$ cat config.mk
export PLATFORM = ihp-sg13g2
export DESIGN_NAME = fetch_queue
export DESIGN_NICKNAME = d
export VERILOG_FILES = /design/src/rtl/fetch_queue.sv
export SDC_FILE = /design/constraint.sdc
export NUM_CORES = 1
export LEC_CHECK = 0
export ABC_AREA = 1
export BUFFER_PORTS_ARGS = -buffer_cell sg13g2_buf_2
export CORE_MARGIN = 20
export CORE_UTILIZATION = 40
export DETAILED_ROUTE_END_ITERATION = 12
export PLACE_DENSITY = 0.65
export SYNTH_ARGS = -nofsm -noshare
export SYNTH_HDL_FRONTEND = slang
export SYNTH_SLANG_ARGS = --single-unit
export TNS_END_PERCENT = 20
$ cat constraint.sdc
create_clock -name clk -period 6.6 [get_ports clk]
set_input_delay 0.33 -clock clk [delete_from_list [all_inputs] [get_ports clk]]
set_output_delay 0.33 -clock clk [all_outputs]
set_load 0.02 [all_outputs]
$ cat src/rtl/fetch_queue.sv
// Instruction-fetch front end: owns the fetch PC, drives the instruction memory
// and buffers {pc, inst} pairs in a small FIFO that is discarded on redirect.
module fetch_queue #(
   parameter int          DEPTH    = 4,
   parameter logic [31:0] RESET_PC = 32'h0000_3000,
   parameter logic [31:0] NOP_INST = 32'h0000_0013
) (
   input  logic                     clk,
   input  logic                     rst,
   output logic [31:0]              im_addr,
   input  logic [31:0]              im_dout,
   input  logic                     redirect,
   input  logic [31:0]              redirect_pc,
   input  logic                     out_ready,
   output logic                     out_valid,
   output logic [31:0]              out_pc,
   output logic [31:0]              out_inst,
   output logic [31:0]              fetch_pc,
   output logic [$clog2(DEPTH):0]   count
);

   localparam int PTR_W = $clog2(DEPTH);
   localparam int CNT_W = PTR_W + 1;
   localparam logic [CNT_W-1:0] DEPTH_C = CNT_W'(DEPTH);

   logic [31:0]      pc_mem   [DEPTH];
   logic [31:0]      inst_mem [DEPTH];
   logic [PTR_W-1:0] head;
   logic [PTR_W-1:0] tail;
   logic             full;
   logic             push;
   logic             pop;

   assign im_addr = fetch_pc;

   always_comb begin
      full      = (count == DEPTH_C);
      out_valid = (count != '0);
      pop       = out_valid & out_ready & ~redirect;
      // A full queue may still accept a fetch when the head leaves this cycle.
      push      = ~redirect & (~full | pop);
      out_pc    = out_valid ? pc_mem[head]   : 32'h0;
      out_inst  = out_valid ? inst_mem[head] : NOP_INST;
   end

   // Fetch stage -> queue: control state
   always_ff @(posedge clk or negedge rst) begin
      if (!rst) begin
         fetch_pc <= RESET_PC;
         head     <= '0;
         tail     <= '0;
         count    <= '0;
      end else if (redirect) begin
         fetch_pc <= {redirect_pc[31:2], 2'b00};
         head     <= '0;
         tail     <= '0;
         count    <= '0;
      end else begin
         if (push) begin
            tail     <= tail + PTR_W'(1);
            fetch_pc <= fetch_pc + 32'd4;
         end
         if (pop) begin
            head <= head + PTR_W'(1);
         end
         if (push && !pop) begin
            count <= count + CNT_W'(1);
         end else if (pop && !push) begin
            count <= count - CNT_W'(1);
         end
      end
   end

   // Queue storage carries data only, so it is left out of reset.
   always_ff @(posedge clk) begin
      if (push) begin
         pc_mem[tail]   <= fetch_pc;
         inst_mem[tail] <= im_dout;
      end
   end

endmodule

### Word-level counts from Yosys, hierarchy flattened

Memories as Yosys holds them, arrays and structs flattened.
Cells that the tools add are included.

* mux-type cells: 13
* add/sub/neg operators: 5
* bitwise operators: 6
* reduce and logical (&&, ||, !) cells: 8
* equal/unequal tests: 1

Operator list (number)
* 32-bit two-way mux: 4
* 32-bit by 3-bit adder with 32-bit output, second input constant: 1
* 3-bit two-way mux: 3
* 2-bit two-way mux: 4
* 3-bit nonzero test: 2
* 2-bit by 1-bit adder with 2-bit output, second input constant: 2
* 2-bit nonzero test: 2
* 3-bit by 1-bit adder with 3-bit output, second input constant: 1
* 1-bit AND: 3
* 3-bit == test, second input constant: 1
* 3-bit by 1-bit subtractor with 3-bit output, second input constant: 1
* 1-bit logical AND: 2
* 1-bit logical NOT: 2
* 1-bit two-way mux: 2
* 1-bit NOT: 2
* 1-bit OR: 1

* register bits after elaboration: 39
* bits in writable memories: 256
* bits of input ports: 68
* memories: 2
* output and inout port bits: 132
* logic and storage cells: 39

Memory list
* inst_mem: depth 4, bits a word 32, read ports 1, clocked after Yosys merged registers in 0, wr ports 1, line 27 `logic [31:0] inst_mem [DEPTH];`
* pc_mem: depth 4, bits a word 32, read ports 1, clocked after Yosys merged registers in 0, wr ports 1, line 26 `logic [31:0] pc_mem [DEPTH];`

### Depth between registers and ports, before layout

* depth after elaboration: 10
* depth in mapped cells: 16

### Worst setup path after synthesis

Ideal clock, no wire load.

* path kind: reg-to-reg
* from: register fetch_pc[5]
* to: register fetch_pc[31]
* arrival time: 2032 ps
* period minus slack after synthesis: 2150 ps
* stages on the path, launching flop included: 17
* path slack: 4450 ps
* cells stage by stage: dfrbpq_1 -> inv_2 -> nor3_2 -> nand4_1 -> nor3_2 -> nand4_1 -> nor3_2 -> nand4_1 -> buf_4 -> nor3_2 -> nand4_1 -> buf_4 -> nor3_2 -> nand2_2 -> nand2_1 -> nand3_1 -> nand2_1

* cells in the longest elaborated chain, start to end: 3

RTL lines
* start: declaration: line 18 `output logic [31:0] fetch_pc,`
* start signal: assignment: line 54 `fetch_pc <= {redirect_pc[31:2], 2'b00};`
* start signal: assignment: line 61 `fetch_pc <= fetch_pc + 32'd4;`
* 32-bit by 3-bit adder with 32-bit output: line 61
* 32-bit two-way mux: line 59 `if (push) begin`
* 32-bit two-way mux: line 53 `end else if (redirect) begin`

No other way between the ends. The select of a mux whose other input is x is not followed.
A chain may end at the register's enable or synchronous reset.

### Worst setup path after layout

* from: register fetch_pc[5]
* to: register fetch_pc[29]

The elaborated chain is that of the path after synthesis.

==> metrics.csv <==
stage,metric,value,unit
outcome,status,completed,
critical_path,cp_max_fo,5,
cts,cts_max_level,3,
logic_synthesis,seq_area_frac_synth,56.0,%
global_routing,grt_pass1_wl,79500,µm
floorplan,die_area,83900,µm²
critical_path,worstReg2RegStart,fetch_pc[5],
timing,hold_ws,0.213,ns
timing,min_period,2.88,ns
route,drt-initial-drc-count,485,
route,vias_per_cell,5.48,
cts,clk_pin_slew,0.03,ns
critical_path,crit_chain,inv_2 > nor3_2 > nand4_1 > nor3_2 > nand4_1 > nor3_2 > nand4_1 > nor3_2 > nand4_1 > nor3_2 > inv_1 > nand2_1 > nand3_1 > nand2_1,
logic_synthesis,syn-cell-area,24900,µm²
timing,setup_viol_count_final,0,
route,antenna_left,0,
critical_path,crit_path_top_delay_cell,nand4_1,
critical_path,cp-start-kind,register,
cells_and_area,antenna_cells,0,
floorplan,die_y,290,µm
power_and_ir_drop,p_leak,2080,nW
route,vias,11600,
critical_path,regToRegSetupSlack,3.72,ns
cts,postCtsSetupBuffers,0,
global_routing,overflow,0,
floorplan,placementRows,65,
logic_synthesis,yosys.area_share.simple,17.2,%
min_path,hold_depth,3,
timing,fmax,0.347,GHz
cts,cts_tree,built,
timing,max_slew.worst_pin.slew,0.439,ns
logic_synthesis,yosysUniqueCellTypes,23,
critical_path,cp_data_required_time,6.78,ns
route,routedWlPerCell,24.0,µm
critical_path,cpPeakStageDelay,0.37,ns
timing,finalSetupTns,0,ns
logic_synthesis,synth_comb_area_leader,compound AO/OA/AOI/OAI gates,
floorplan,coreArea,61200,µm²
min_path,min_from,redirect_pc[4],
timing,drv_fanout,0,
route,wirelength,50900,µm
logic_synthesis,synth_cells,1624,
logic_synthesis,ys_warn_count,1,
power_and_ir_drop,power.density,183,nW/µm²
critical_path,arrival,3.07,ns
cells_and_area,area_delta_synth_final,22.5,%
timing,finalHoldViolCount,0,
critical_path,path_buf_inv,2,
cts,postCtsResizedCells,0,
place,dp_hpwl,39600,µm
route,drc_errors,0,
cells_and_area,drive_above_1_share,12.0,%
timing,max_slew_margin,82.5,%
floorplan,die_x,290,µm
min_path,worstHoldPathType,input pin to register,
critical_path,crit_family,simple AND/OR/NAND/NOR gates,
critical_path,crit_top_cell,nor3_2,
power_and_ir_drop,ir_drop,0.00599,V
logic_synthesis,ys_top_cells_by_area,"dfrbpq_1, o21ai_1, nand2_1",
critical_path,ff2ff_path_depth,14,
global_routing,gr-usage-all-layers,7.84,%
timing,slew_violations,0,
floorplan,io-pin-count,200,
flow_run,maxCapViolCount,0,
min_path,whs_endpoint,fetch_pc[4],
global_routing,antenna_found_initial,0,
logic_synthesis,synthMuxAreaShare,0.0727,%
logic_synthesis,synth_largest_area_cell,dfrbpq_1,
logic_synthesis,synth_xor_area_share,0.640,%
cts,cts_buffers,45,
logic_synthesis,synth_top_cell_area_share,56.0,%
logic_synthesis,synthMostInstantiatedCell,o21ai_1,
floorplan,n_tap_cell,0,
timing,finalClockSkew,0.00947,ns
timing,period_share,43.7,%
cells_and_area,nFillCells,3587,
critical_path,end_kind,register,
cts,cts_hold_buf,0,
cts,clock-sinks,285,
critical_path,r2r-end,fetch_pc[29],
logic_synthesis,synth_compound_gate_area_share,18.2,%
place,io_buffers,191,
floorplan,start_util,40.8,%
cts,root_buffer,buf_8,
timing,rsz0062_at_grt,no,
route,dr.pass1.iters,5,
cells_and_area,nets,2186,
logic_synthesis,synth.avg_cell_area,15.4,µm²
cts,clock_latency,0.31,ns
critical_path,crit_type,register to register,
cts,cts_buffer_depth,3,
logic_synthesis,ys_seq_elements,285,
logic_synthesis,synthTopCellsByCount,"o21ai_1, nand2_1, dfrbpq_1",
global_routing,grt_max_degree,9,
global_routing,first_global_vias,12000,
logic_synthesis,synth_flop_cell,dfrbpq_1,
place,gp_congestion,0.531,
cell usage in the layout (no fill, tap or decap), drive strengths merged:
master | Yosys | layout
a21o | 3 | 3
a21oi | 130 | 130
a221oi | 1 | 1
a22oi | 23 | 23
buf | 154 | 399
dfrbpq | 285 | 285
inv | 146 | 146
mux2 | 1 | 1
nand2 | 295 | 295
nand2b | 121 | 121
nand3 | 83 | 83
nand3b | 1 | 1
nand4 | 5 | 5
nor2 | 18 | 18
nor3 | 7 | 7
o21ai | 338 | 338
tiehi | 1 | 248
tielo | 1 | 6
xnor2 | 11 | 11
power by group:
group          switching, W  total, W  internal, W
Sequential         0.000147   0.00305      0.00290
Clock              0.000510   0.00150     0.000988
Combinational      0.000666   0.00106     0.000392
area by class of cell:
class	count	area (µm²)	area share [%]
inverters	146	806	2.64
clock buffers	50	2050	6.71
multi-input cells	1037	9030	29.5
tie cells	254	1840	6.03
flip-flops and latches	285	14000	45.7
repair buffers	349	2880	9.42
metrics by stage:
stage | area [µm²] | util, % | power [W] | cells | setup slack, ns
after floorplan | 26800 | - | 0.00372 | 1876 | 4.45
after detailed placement | 28500 | 46.6 | 0.00414 | 2071 | 3.69
after global placement | 28500 | 46.6 | 0.00411 | 2071 | 3.74
after CTS | 30600 | 49.9 | 0.00565 | 2121 | 3.65
final | 30600 | 49.9 | 0.00561 | 2121 | 3.72
after global routing | 30600 | 49.9 | 0.00586 | 2121 | 3.34
logic make-up (layout without fill, tap and decap cells):
| group | Yosys count | in the layout |
|---|---|---|
| multiplexers | 1 | 1 |
| buffers and inverters | 300 | 545 |
| flip-flops | 285 | 285 |
| XOR/XNOR | 11 | 11 |
| AND/OR/NAND/NOR | 530 | 530 |
| other | 2 | 254 |
| AO/OA/AOI/OAI | 495 | 495 |
how the worst max path moves through the flow:
stage | start | to | slack (ns) | depth (start not counted)
global placement | fetch_pc[5] | fetch_pc[29] | 3.74 | 14
global route | fetch_pc[5] | fetch_pc[29] | 3.34 | 14
finish | fetch_pc[5] | fetch_pc[29] | 3.72 | 14
floorplan | fetch_pc[5] | fetch_pc[31] | 4.45 | 16
detailed placement | fetch_pc[2] | fetch_pc[29] | 3.69 | 14
CTS | fetch_pc[2] | fetch_pc[29] | 3.65 | 14
sequential cells by signal, summed over array words and instances (netlist names):
register  flops
head          2
inst_mem    128
tail          2
count         3
pc_mem      120
fetch_pc     30
tightest hold or removal path, delay by kind of cell:
family                 cells  cell delay (ns)
AOI/OAI and AO/OA          1             0.04
buffers and inverters      1             0.06
and+or+nand+nor            1             0.06
routing by layer:
layer / track usage (%) / vias up / routed length (µm)
Metal1: - / 6267 / -
Metal4: 0.0763 / 0 / 906
Metal5: 0 / - / 0
Metal2: 19.6 / 5215 / 28000
Metal3: 12.4 / 135 / 22000
No activity file was read; power rests on OpenSTA's default activity.
